==> src/rtl/i2c_ctrl_fsm.sv <==
// i2c_ctrl_fsm: key-triggered three-byte I2C write sequencer with SCL generation and ACK checking
module i2c_ctrl_fsm #(
    parameter int BIT_CYCLES = 8
) (
    input  logic        clk,
    input  logic        reset,
    input  logic        key,
    input  logic [7:0]  addr_byte,
    input  logic [15:0] data_word,
    input  logic        sda_in,
    output logic [3:0]  CS,
    output logic [3:0]  NS,
    output logic        tx_bit,
    output logic [2:0]  bit_idx,
    output logic        i2c_sclk,
    output logic        busy,
    output logic        done,
    output logic        ack_err
);
    localparam int PW = $clog2(BIT_CYCLES);
    typedef enum logic [3:0] {
        S_WAIT  = 4'd0,
        S_START = 4'd1,
        S_ADDR  = 4'd2,
        S_ACK1  = 4'd3,
        S_DATA1 = 4'd4,
        S_ACK2  = 4'd5,
        S_DATA2 = 4'd6,
        S_ACK3  = 4'd7,
        S_STOP  = 4'd8
    } state_t;
    state_t        state, next;
    logic          k1, k2, k3;
    logic [PW-1:0] ph;
    logic [23:0]   sr;
    logic          ack_bit;
    logic          start_req, bit_end, is_tx, is_ack;
    assign start_req = ~k2 & k3;
    assign bit_end   = ph == PW'(BIT_CYCLES - 1);
    assign is_tx     = state inside {S_ADDR, S_DATA1, S_DATA2};
    assign is_ack    = state inside {S_ACK1, S_ACK2, S_ACK3};
    assign CS        = state;
    assign NS        = next;
    assign busy      = state != S_WAIT;
    assign tx_bit    = is_tx ? sr[23] : 1'b1;
    assign i2c_sclk  = (state == S_WAIT || state == S_START) ? 1'b1 : (ph >= PW'(BIT_CYCLES / 2));
    // next-state decode; a NACK captured in any Ack slot diverts straight to Stop
    always_comb begin
        next = S_WAIT;
        case (state)
            S_WAIT:  next = start_req ? S_START : S_WAIT;
            S_START: next = bit_end ? S_ADDR : S_START;
            S_ADDR:  next = (bit_end && bit_idx == 3'd0) ? S_ACK1 : S_ADDR;
            S_ACK1:  next = bit_end ? (ack_bit ? S_STOP : S_DATA1) : S_ACK1;
            S_DATA1: next = (bit_end && bit_idx == 3'd0) ? S_ACK2 : S_DATA1;
            S_ACK2:  next = bit_end ? (ack_bit ? S_STOP : S_DATA2) : S_ACK2;
            S_DATA2: next = (bit_end && bit_idx == 3'd0) ? S_ACK3 : S_DATA2;
            S_ACK3:  next = bit_end ? S_STOP : S_ACK3;
            S_STOP:  next = bit_end ? S_WAIT : S_STOP;
            default: next = S_WAIT;
        endcase
    end
    // key synchronizer, state register, bit timing, shift register and ACK bookkeeping
    always_ff @(posedge clk or posedge reset) begin
        if (reset) begin
            k1      <= 1'b1;
            k2      <= 1'b1;
            k3      <= 1'b1;
            state   <= S_WAIT;
            ph      <= '0;
            bit_idx <= 3'd7;
            sr      <= '0;
            ack_bit <= 1'b0;
            done    <= 1'b0;
            ack_err <= 1'b0;
        end else begin
            k1    <= key;
            k2    <= k1;
            k3    <= k2;
            state <= next;
            done  <= state == S_STOP && bit_end;
            ph    <= (state == S_WAIT || bit_end) ? '0 : ph + PW'(1);
            if (state == S_WAIT && start_req) begin
                sr      <= {addr_byte, data_word};
                ack_err <= 1'b0;
            end
            if (is_tx && bit_end) begin
                sr      <= {sr[22:0], 1'b0};
                bit_idx <= bit_idx - 3'd1;
            end
            if (is_ack && ph == PW'(3 * BIT_CYCLES / 4))
                ack_bit <= sda_in;
            if (is_ack && bit_end && ack_bit)
                ack_err <= 1'b1;
        end
    end
endmodule
==> config.mk <==
export PLATFORM = ihp-sg13g2
export DESIGN_NAME = i2c_ctrl_fsm
export DESIGN_NICKNAME = d
export VERILOG_FILES = /design/src/rtl/i2c_ctrl_fsm.sv
export SDC_FILE = /design/constraint.sdc
export NUM_CORES = 1
export LEC_CHECK = 0
export BUFFER_PORTS_ARGS = -buffer_cell sg13g2_buf_2
export CAP_MARGIN = 0
export CORE_ASPECT_RATIO = 1.75
export CORE_MARGIN = 20
export CORE_UTILIZATION = 50
export DETAILED_ROUTE_END_ITERATION = 8
export HOLD_SLACK_MARGIN = 0.12
export PLACE_DENSITY = 0.86
export SETUP_SLACK_MARGIN = 0.5
export SYNTH_ARGS = -nofsm -noshare
export SYNTH_HDL_FRONTEND = slang
export SYNTH_SLANG_ARGS = --single-unit
==> constraint.sdc <==
create_clock -name clk -period 2.5 [get_ports clk]
set_clock_uncertainty 0.15 [all_clocks]
set_input_delay 0.125 -clock clk [delete_from_list [all_inputs] [get_ports clk]]
set_output_delay 0.125 -clock clk [all_outputs]
set_load 0.01 [all_outputs]
# [After elaboration in Yosys (flattened, before gate mapping)]
# Cells that the tools add are included.
[op_classes] magnitude_cmp=1 n_reduce_logical=16 bitwise_logic=2 n_eq_ne=10 muxes=19 add_sub_neg=2
[op_table] op="24-bit two-way mux" count=2
[op_table] op="4-bit one-hot mux with 9 select lines" count=1
[op_table] op="4-bit two-way mux" count=6
[op_table] op="4-bit by 3-bit == test with 1-bit output (second input constant)" count=4
[op_table] op="4-bit by 2-bit == test with 1-bit output (second input constant)" count=2
[op_table] op="1-bit two-way mux" count=8
[op_table] op="1-bit logical AND" count=7
[op_table] op="3-bit == test (second input constant)" count=2
[op_table] op="3-bit nonzero test" count=2
[op_table] op="4-bit by 1-bit == test with 1-bit output (second input constant)" count=1
[op_table] op="4-bit == test (second input constant)" count=1
[op_table] op="4-bit zero test" count=1
[op_table] op="2-bit nonzero test" count=2
[op_table] op="4-bit nonzero test" count=1
[op_table] op="3-bit by 1-bit adder with 3-bit output (second input constant)" count=1
[op_table] op="3-bit greater-or-equal comparator (second input constant)" count=1
[op_table] op="3-bit zero test" count=1
[op_table] op="3-bit two-way mux" count=1
[op_table] op="3-bit by 1-bit subtractor with 3-bit output (second input constant)" count=1
[op_table] op="1-bit logical OR" count=2
[op_table] op="2-bit two-way mux" count=1
[op_table] op="1-bit bitwise AND" count=1
[op_table] op="1-bit inverter" count=1
[totals] word_cells=60 register_bits=40 in_bits=28 out_inout_bits=16

# [Longest topological paths before layout]
# Gate-level depths: netlist of run 1.
[logic_depth] word_depth=5 ltp_mapped=7 mapped_depth_nobuf=5

# [Worst setup path after synthesis of run 1]
# Ideal clock, no wire load.
[synth_path] path_kind="reg2reg" start="register state[0] (netlist: CS[0])" end="register sr[12]" stages_incl_launch_ff=7 synth_period_minus_slack_ns=1.423 required_ns=2.228 setup_ns=0.122 arrival_ns=1.152 slack_ns=1.077 cell_sequence="dfrbpq_1 nor4_2 inv_2 nor3_2 buf_8 mux2_1 mux2_1"
[synth_via] elab_chain_cells=4 elab_cells_between_ends=9 classes_between="eq/ne: 3; mux: 1; reduce/logical: 5"
[synth_rtl] element="start: declaration" line="32" source="state_t state, next;"
[synth_rtl] element="start signal: assignment" line="80" source="state <= next;"
[synth_rtl] element="4-bit by 2-bit == test with 1-bit output or 4-bit by 3-bit == test with 1-bit output (tied branches)" line="40" source="assign is_tx = state inside {S_ADDR, S_DATA1, S_DATA2};"
[synth_rtl] element="3-bit nonzero test" line="40"
[synth_rtl] element="1-bit logical AND" line="87" source="if (is_tx && bit_end) begin"
[synth_rtl] element="24-bit two-way mux or 2-bit nonzero test (tied branches)"
[synth_rtl] element="end signal: assignment" line="84" source="sr <= {addr_byte, data_word};"
[synth_rtl] element="end signal: assignment" line="88" source="sr <= {sr[22:0], 1'b0};"
[synth_rtl] element="end: declaration" line="35" source="logic [23:0] sr;"
# Parallel ways exist; a longest one is shown, timed or not.
# A chain may end at the register's enable or synchronous reset.

# [Worst setup path in the final report of run 1]
[layout_path] start="register state[1] (netlist: CS[1])" end="register sr[10]"
# Same word-level chain as after synthesis.

==> qor.yml, run 1 <==
setup_path:
  slowest_delay_ps: 270
  cp.required_ps: 2450
  r2r_start: "CS[1]"
  worstSetupEndpointType: "register"
  critPathBufInv: 3
  cp_top_family: "simple AND/OR/NAND/NOR gates"
  path_max_fanout: 8
  timing_worst_setup_path_type: "register to register"
  rr_endpoint: "sr[10]"
  rrSetupSlack_ps: 670
  crit_arrival_ps: 1770
  crit_path_start_kind: "register"
  crit_slowest_cell: "nor4_2"
  cp_cell_sequence: "nor4_2, inv_2, nor3_2, buf_1, buf_1, mux2_1, mux2_1"
  worst-r2r-cell-count: 7
finish:
  ff_latch_area_mm2: 0.00196
  nets: 291
  nFillCells: 316
  multi_input_area_mm2: 0.00126
  n_antenna_cell: 0
  drive_above_1_share_pct: 23.8
  area_growth_pct: 29.7
global_route:
  grt_pass1_vias: 1620
  overflow: 0
  grt_pass1_wl_um: 10800
  grt_usage_pct: 6.75
  antenna_found_initial: 0
  grt_max_degree: 9
clock_tree:
  clk_pin_slew_ps: 40
  cts_tree: "built"
  root_buffer: "buf_4"
  clockBufferDepth: 2
  clock_latency_ps: 220
  cts_buffers: 9
  cts_sinks: 40
  htree_levels: 3
timing:
  hold_viol_final: 0
  max-slew-margin-rel_pct: 85.7
  drv_fanout: 0
  min_period_over_period_pct: 73.1
  period_minus_slack_ps: 1830
  slew_viol_final: 0
  fin_setup_tns_ps: 0
  worst_slack_ps: 674
  setup_viol: 0
  grt_setup_unrepaired: "no"
  worstMarginPinSlew_ps: 360
  fmaxAchievable_ghz: 0.548
synth:
  syn_inst: 171
  ys_ff_latch: 40
  yosysWarnings: 1
  ys_types: 28
  syn_area_mm2: 0.00342
  syn-num-nets: 199
  syn_area_per_cell_um2: 20.0
  synth_seq_area_share_pct: 57.2
floorplanning:
  initial_utilization_pct: 52.2
  die_width_um: 103
  die_h_um: 149
  io-pin-count: 44
  die_area_mm2: 0.0153
  rows: 28
  taps: 0
  core_mm2: 0.00655
drt:
  vias: 1547
  drtAntennaViolNets: 0
  vias_per_cell: 5.93
  drt-total-wl_um: 6820
  drtPass1Iterations: 4
  wl_per_cell_um: 26.1
  post-route-drc-count: 0
  drtIter0Drc: 100
run_status:
  outcome: "completed"
pwr:
  powerDensity_mw_per_mm2: 488
  p_leak_nw: 164
  vdd_ir_drop_max_mv: 2.57
job:
  drv_cap: 0
placement:
  place.gp.congestion: 0.496
  dpl.hpwl_um: 4860
  port_buffers: 43
  place_worst_setup_slack_ps: 717
min_path:
  min_to: "bit_idx[2]"
  hold_path.class: "register to register"
  min_from: "bit_idx[2]"
  whs_path_depth: 1
-- routing by layer --
layer / global-route usage [%] / vias to the layer above / wire, um
Metal1: - / 798 / -
Metal4: 0.295 / 0 / 378
Metal3: 8.03 / 47 / 2420
Metal2: 20.7 / 702 / 4020
Metal5: 0 / - / 0
-- logic make-up (layout without fill, tap and decap cells) --
group / Yosys count / in the layout / share of synthesized area (%)
AOI/OAI and AO/OA: 29 / 29 / 8.20
and+or+nand+nor: 44 / 44 / 11.6
muxes: 27 / 27 / 14.5
buffers and inverters: 26 / 116 / 6.31
xor gates and xnor gates: 5 / 5 / 2.12
DFF: 40 / 40 / 57.2
-- power breakdown --
group          internal [W]  switching [W]
registers           0.00122       0.000118
clock network      0.000132       0.000135
logic              0.000309       0.000254
total               0.00166       0.000506
-- worst max path at each step --
stage | from | endpoint | slack (ps) | depth (start not counted)
after CTS | ph[0] | NS[0] | 540 | 5
after floorplan | CS[0] | sr[12] | 1080 | 6
after global routing | CS[1] | sr[10] | 500 | 7
after detailed placement | CS[1] | sr[14] | 720 | 7
after global placement | CS[1] | sr[14] | 790 | 7
final | CS[1] | sr[10] | 670 | 7
-- registers in the layout, summed over array words and instances (netlist names) --
signal / count
CS: 4
ack_bit: 1
ack_err: 1
bit_idx: 3
done: 1
k1: 1
k2: 1
k3: 1
ph: 3
sr: 24
-- final cells by class --
| type | count | area share (%) |
|---|---|---|
| repair buffers | 89 | 22.3 |
| inverters | 18 | 2.25 |
| multi-input cells | 105 | 28.4 |
| clock buffers | 9 | 2.94 |
| flip-flops and latches | 40 | 44.1 |
-- cell usage after synthesis, drive strengths merged --
master | number | area (um^2)
or2 | 1 | 9.07
a21oi | 14 | 127
nor2b | 1 | 9.07
nand3 | 3 | 27.2
or4 | 1 | 14.5
xnor2 | 4 | 58.1
nand3b | 3 | 38.1
inv | 18 | 99.8
nor2 | 7 | 50.8
and3 | 1 | 12.7
nand2 | 19 | 138
mux2 | 27 | 497
nand2b | 1 | 9.07
a22oi | 10 | 108
dfrbpq | 40 | 1960
nor4 | 2 | 32.7
nor3 | 3 | 34.5
xor2 | 1 | 14.5
buf | 8 | 116
nand4 | 2 | 21.8
o21ai | 5 | 45.4
-- repair_timing --
item,4_1_cts,5_1_grt
hold buffers,29,0
setup endpoints to repair,0,1
setup buffers,0,0
resized for setup,0,1
endpoints found under the hold margin,32,0
-- metrics by stage --
stage / hold WS [ps] / area, um^2 / std cells / util, % / total power [W]
5_1_grt: 166 / 4440 / 261 / 67.7 / 0.00228
6_report: 139 / 4440 / 261 / 67.7 / 0.00217
3_5_place_dp: 34.2 / 3820 / 223 / 58.4 / 0.00187
2_1_floorplan: 25.8 / 3420 / 171 / - / 0.00169
4_1_cts: 144 / 4430 / 261 / 67.6 / 0.00216
3_3_place_gp: 34.7 / 3820 / 223 / 58.4 / 0.00184
-- placed cells by master, fill, tap and decap left out --
cell type / netlist / routed
xnor2_1: 4 / 4
buf_4: 0 / 9
nand3b_1: 3 / 3
nor4_2: 1 / 2
mux2_2: 4 / 4
o21ai_1: 5 / 5
nand2_1: 19 / 19
a22oi_1: 10 / 10
dlygate4sd3_1: 0 / 29
nor2b_1: 1 / 1
or2_1: 1 / 1
mux2_1: 23 / 23
xor2_1: 1 / 1
nor3_1: 2 / 2
nor3_2: 1 / 1
inv_2: 1 / 1
a21oi_1: 14 / 14
buf_2: 2 / 45
and3_1: 1 / 1
nor2_1: 7 / 7
nand2b_1: 1 / 1
or4_1: 1 / 1
dfrbpq_1: 40 / 40
nand4_1: 2 / 2
buf_1: 4 / 15
nand3_1: 3 / 3
inv_1: 17 / 17
Note: power is estimated with default switching activity, not from simulation.
==> inputs of run 2 (changes only) <==
==> constraint.sdc (replaced) <==
create_clock -name clk -period 1.9 [get_ports clk]
set_clock_uncertainty 0.15 [all_clocks]
set_input_delay 0.095 -clock clk [delete_from_list [all_inputs] [get_ports clk]]
set_output_delay 0.095 -clock clk [all_outputs]
set_load 0.01 [all_outputs]
==> run 2 against run 1 <==
Flip-flop and latch count unchanged. Non-clock buffer count increased by 17. Combinational power increased by 35%. First-iteration DRC count decreased by 30%. Highest routed layer unchanged.
==> qor.yml, run 2 (synthesized netlist as in run 1, its figures left out) <==
floorplanning:
  die_h_um: 149
  die_area_mm2: 0.0153
  rows: 28
  io-pin-count: 44
  initial_utilization_pct: 52.2
  die_width_um: 103
  core_mm2: 0.00655
  taps: 0
drt:
  vias: 1542
  post-route-drc-count: 0
  vias_per_cell: 5.45
  drtPass1Iterations: 4
  drtIter0Drc: 70
  drt-total-wl_um: 6480
  wl_per_cell_um: 22.9
  metal2_length_um: 3830
  wl_metal4_um: 72
  metal3RoutedLength_um: 2580
  drtAntennaViolNets: 0
pwr:
  p_leak_nw: 158
  powerDensity_mw_per_mm2: 626
  power.internal_w: 0.00226
  clock_power_share_pct: 13.4
  power_frac_seq_pct: 60.5
  vdd_ir_drop_max_mv: 2.98
  power_frac_comb_pct: 26.1
  switchingPower_w: 0.000666
  p_sw_share_pct: 22.8
finish:
  utilization_pct: 71.2
  finalNonFillerCells: 283
  largest_reg_flops: 24
  regMostFlops: "sr"
  final_area_mm2: 0.00467
  area_growth_pct: 36.4
  n_antenna_cell: 0
  nets: 308
  drive_above_1_share_pct: 29.0
  most-common-layout-cells: "54 x buf_2, 34 x dfrbpq_1, 29 x dlygate4sd3_1, 24 x buf_1, 23 x mux2_1"
  nFillCells: 281
  layout_commonest_cell: "buf_2"
run_status:
  outcome: "completed"
setup_path:
  crit_arrival_ps: 1160
  critPathMostFrequentCell: "buf_2"
  cp.required_ps: 1650
  timing_worst_setup_path_type: "register to output port"
  slowest_delay_ps: 230
  crit_slowest_cell: "dfrbpq_2"
  crit_path_start_kind: "register"
  cp_cell_sequence: "nor2_1, nor4_2, buf_2, nand3_1, o21ai_1, buf_2"
  critPathBufInv: 2
  cp_top_family: "simple AND/OR/NAND/NOR gates"
  path_max_fanout: 8
  worstSetupEndpointType: "output port"
global_route:
  grt_pass1_wl_um: 10300
  overflow: 0
  grt_max_degree: 9
  grt_usage_pct: 6.26
  grt_pass1_vias: 1685
  antenna_found_initial: 0
placement:
  dp_cells: 227
  placed_cell_area_mm2: 0.00386
  place.gp.congestion: 0.512
  dpl.hpwl_um: 4760
  port_buffers: 43
clock_tree:
  clockBufferDepth: 2
  cts_tree: "built"
  cts_buffers: 9
  clock_latency_ps: 230
  root_buffer: "buf_4"
  clk_pin_slew_ps: 50
  htree_levels: 3
  cts_sinks: 40
timing:
  grt_setup_unrepaired: "yes"
  hold_ws_ps: 144
  worstMarginPinSlew_ps: 225
  slew_viol_final: 0
  max-slew-margin-rel_pct: 91.0
  fmaxAchievable_ghz: 0.711
  period_minus_slack_ps: 1410
  min_period_over_period_pct: 74.1
  drv_fanout: 0
  fin_setup_tns_ps: 0
  setup_viol: 0
  hold_viol_final: 0
job:
  drv_cap: 0
min_path:
  hold_path.class: "register to register"
==> run 2: changes by cell type in the layout (fill, tap and decap cells not counted), sizes merged <==
cell	before	now
buf	69	91
==> run 2: power by group through the flow <==
stage / clock (W) / sequential, W / combinational (W)
6_report: 0.000393 / 0.00177 / 0.000762
5_1_grt: 0.000433 / 0.00180 / 0.000846
4_1_cts: 0.000397 / 0.00176 / 0.000746
3_5_place_dp: 0 / 0.00177 / 0.000678
3_3_place_gp: 0 / 0.00176 / 0.000663
2_1_floorplan: 0 / 0.00174 / 0.000490
==> run 2: repair_timing <==
action,CTS,global route
resized for setup,6,14
hold buffers,29,0
setup buffers,9,4
hold endpoints to repair,33,0
pin swaps,2,4
endpoints found under the setup margin,23,22
==> run 2: layout make-up <==
type / instances / area (um^2) / share of cell area [%]
timing repair buffer: 106 / 1170 / 25.0
multi-input combinational: 105 / 1260 / 27.1
sequential: 40 / 1970 / 42.2
inverter: 18 / 99.8 / 2.14
clock buffer: 14 / 167 / 3.58
==> run 2: path summary, 6_finish.rpt <==
kind / start / depth (start not counted) / endpoint / slack, ps
setup reg to reg: CS[1] / 7 / sr[14] / 500
hold / removal: ph[0] / 1 / ph[0] / 140
hold reg to reg: ph[0] / 1 / ph[0] / 140
setup / recovery: CS[1] / 6 / NS[0] / 490
min in group asynchronous: reset / 3 / sr[0] / 420
max in group asynchronous: reset / 5 / sr[14] / 720
==> run 2: per-layer routing <==
layer   part of all wire, %  track usage, %  up-vias
Metal5                    0               0        -
Metal4                  1.1           0.131        0
Metal3                   40            8.50       16
Metal2                   59            17.8      691
Metal1                    -               -      835
==> run 2: per-stage QoR <==
step           total power, W  setup WS, ps
3_3_place_gp          0.00243           405
3_5_place_dp          0.00245           378
6_report              0.00292           493
4_1_cts               0.00290           418
2_1_floorplan         0.00223           492
5_1_grt               0.00308           390
==> inputs of run 3 (changes only) <==
==> constraint.sdc (replaced) <==
create_clock -name clk -period 1.4 [get_ports clk]
set_clock_uncertainty 0.15 [all_clocks]
set_input_delay 0.07 -clock clk [delete_from_list [all_inputs] [get_ports clk]]
set_output_delay 0.07 -clock clk [all_outputs]
set_load 0.01 [all_outputs]
==> run 3 against run 2 <==
The flow now finishes with violations (setup timing). Critical path type is now register to register. Worst setup slack worse by 580 ps. Flip-flop and latch count unchanged. Die area unchanged. Critical endpoint is now sr[21]. Core utilization up 14 points. Clock-buffer cell count up 1. Highest routed layer is now Metal5. Final cell count up 14%. Sequential power up 36%. Register-to-register slack worse by 590 ps.
==> qor.yml, run 3 (synthesized netlist as in run 1, its figures left out) <==
run_status:
  outcome: "finished, violations left"
  violations: "setup timing"
timing:
  setup_viol: 18
  fmaxAchievable_ghz: 0.672
  period_minus_slack_ps: 1490
  hold_viol_final: 0
  drv_fanout: 0
  min_period_over_period_pct: 106
  worstMarginPinSlew_ps: 226
  worst_slack_ps: -87.6
  max-slew-margin-rel_pct: 91.0
  slew_viol_final: 0
  fin_setup_tns_ps: -860
  grt_setup_unrepaired: "yes"
finish:
  finalNonFillerCells: 322
  n_antenna_cell: 0
  nFillCells: 182
  multi_input_area_mm2: 0.00140
  regMostFlops: "sr"
  nets: 346
  largest_reg_flops: 24
  drive_above_1_share_pct: 42.5
  ff_latch_area_mm2: 0.00197
  most-common-layout-cells: "56 x buf_2, 38 x buf_1, 33 x dfrbpq_1, 30 x dlygate4sd3_1, 23 x mux2_1"
  layout_commonest_cell: "buf_2"
  area_growth_pct: 63.4
pwr:
  power.internal_w: 0.00344
  power_frac_comb_pct: 36.3
  power_frac_seq_pct: 51.4
  p_sw_share_pct: 26.7
  vdd_ir_drop_max_mv: 6.57
  powerDensity_mw_per_mm2: 838
  p_leak_nw: 130
  switchingPower_w: 0.00125
  clock_power_share_pct: 12.3
floorplanning:
  core_mm2: 0.00655
  die_h_um: 149
  initial_utilization_pct: 52.2
  die_width_um: 103
  rows: 28
  die_area_mm2: 0.0153
  io-pin-count: 44
  taps: 0
setup_path:
  cp.required_ps: 1340
  crit_path_start_kind: "register"
  crit_arrival_ps: 1420
  path_max_fanout: 8
  crit_slowest_cell: "nor4_2"
  slowest_delay_ps: 210
  cp_cell_sequence: "nand3_1, nor4_2, buf_1, buf_1, buf_1, buf_2, buf_8, buf_16, a21oi_2, a22oi_1"
  timing_worst_setup_path_type: "register to register"
  critPathMostFrequentCell: "buf_1"
  worstSetupEndpointType: "register"
drt:
  vias: 1951
  wl_metal4_um: 855
  metal3RoutedLength_um: 3450
  vias_per_cell: 6.06
  drtAntennaViolNets: 0
  post-route-drc-count: 0
  metal2_length_um: 5710
  drtIter0Drc: 160
  drt-total-wl_um: 10000
  drtPass1Iterations: 4
  wl_per_cell_um: 31.1
global_route:
  antenna_found_initial: 0
  grt_pass1_wl_um: 13000
  grt_usage_pct: 8.05
  overflow: 0
  grt_pass1_vias: 1849
  grt_max_degree: 9
clock_tree:
  clk_pin_slew_ps: 50
  root_buffer: "buf_4"
  htree_levels: 3
  clock_latency_ps: 230
  cts_sinks: 40
  clockBufferDepth: 2
  cts_buffers: 9
  cts_tree: "built"
placement:
  place.gp.congestion: 0.511
  port_buffers: 43
  dp_cells: 229
  dpl.hpwl_um: 4930
job:
  drv_cap: 0
min_path:
  hold_path.class: "register to register"
==> run 3: cell types whose count changed in the layout (fill, tap and decap cells not counted), moves of 4 or more <==
cell	delta
buf_8	+19
nor2_1	-4
a21oi_2	+14
buf_1	+14
nand2_2	+8
a21oi_1	-14
nor2_2	+4
nand2_1	-8
buf_16	+5
==> run 3: metrics by stage <==
stage	hold WS [ps]	cell area [um^2]	utilization [%]	setup WS, ps	total power [W]
4_1_cts	141	5210	79.5	53.5	0.00425
5_1_grt	135	5590	85.4	-212	0.00488
6_report	146	5590	85.4	-87.6	0.00469
3_3_place_gp	31.3	3970	60.5	34.3	0.00333
2_1_floorplan	-29.2	3550	-	-7.63	0.00305
3_5_place_dp	31.2	3970	60.5	20.8	0.00339
==> run 3: per-layer routing <==
| metal | GRT usage (%) | vias up | share of wire (%) |
|---|---|---|---|
| Metal1 | - | 915 | - |
| Metal2 | 23.8 | 940 | 57 |
| Metal3 | 9.86 | 94 | 34 |
| Metal4 | 0.884 | 2 | 8.5 |
| Metal5 | 0 | - | 0.14 |
==> run 3: path summary, 6_finish.rpt <==
path,cells after the start,end,slack (ps),start
setup / recovery,10,sr[21],-90,ph[0]
hold / removal,2,sr[5],150,sr[5]
setup reg to reg,10,sr[21],-90,ph[0]
hold reg to reg,2,sr[5],150,sr[5]
max in group asynchronous,4,bit_idx[1],620,reset
min in group asynchronous,4,sr[12],170,reset
==> run 3: critical path: cells and delay by family (launching register included) <==
family	cells	cell delay [ps]
DFF	1	200
AOI/OAI and AO/OA	2	140
buffers and inverters	6	500
and+or+nand+nor	2	340
==> run 3: layout make-up <==
type | count | share of cell area, %
Clock buffer | 15 | 3.11
Inverter | 18 | 1.91
Multi-Input combinational cell | 105 | 25.0
Sequential cell | 40 | 35.3
Timing Repair Buffer | 144 | 34.7
==> run 3: power by group through the flow <==
stage | Sequential (W) | Clock, W | Combinational [W]
after CTS | 0.00238 | 0.000544 | 0.00133
after global placement | 0.00240 | 0 | 0.000931
after global routing | 0.00244 | 0.000620 | 0.00182
final | 0.00241 | 0.000575 | 0.00170
after floorplan | 0.00237 | 0 | 0.000689
after detailed placement | 0.00242 | 0 | 0.000970
==> run 3: repair_timing <==
action                                  4_1_cts  5_1_grt
endpoints found under the hold margin        33        0
endpoints found under the setup margin       42       51
resized for setup                            47       41
pin swaps                                    15       16
hold buffers                                 31        0
setup buffers                                32       15
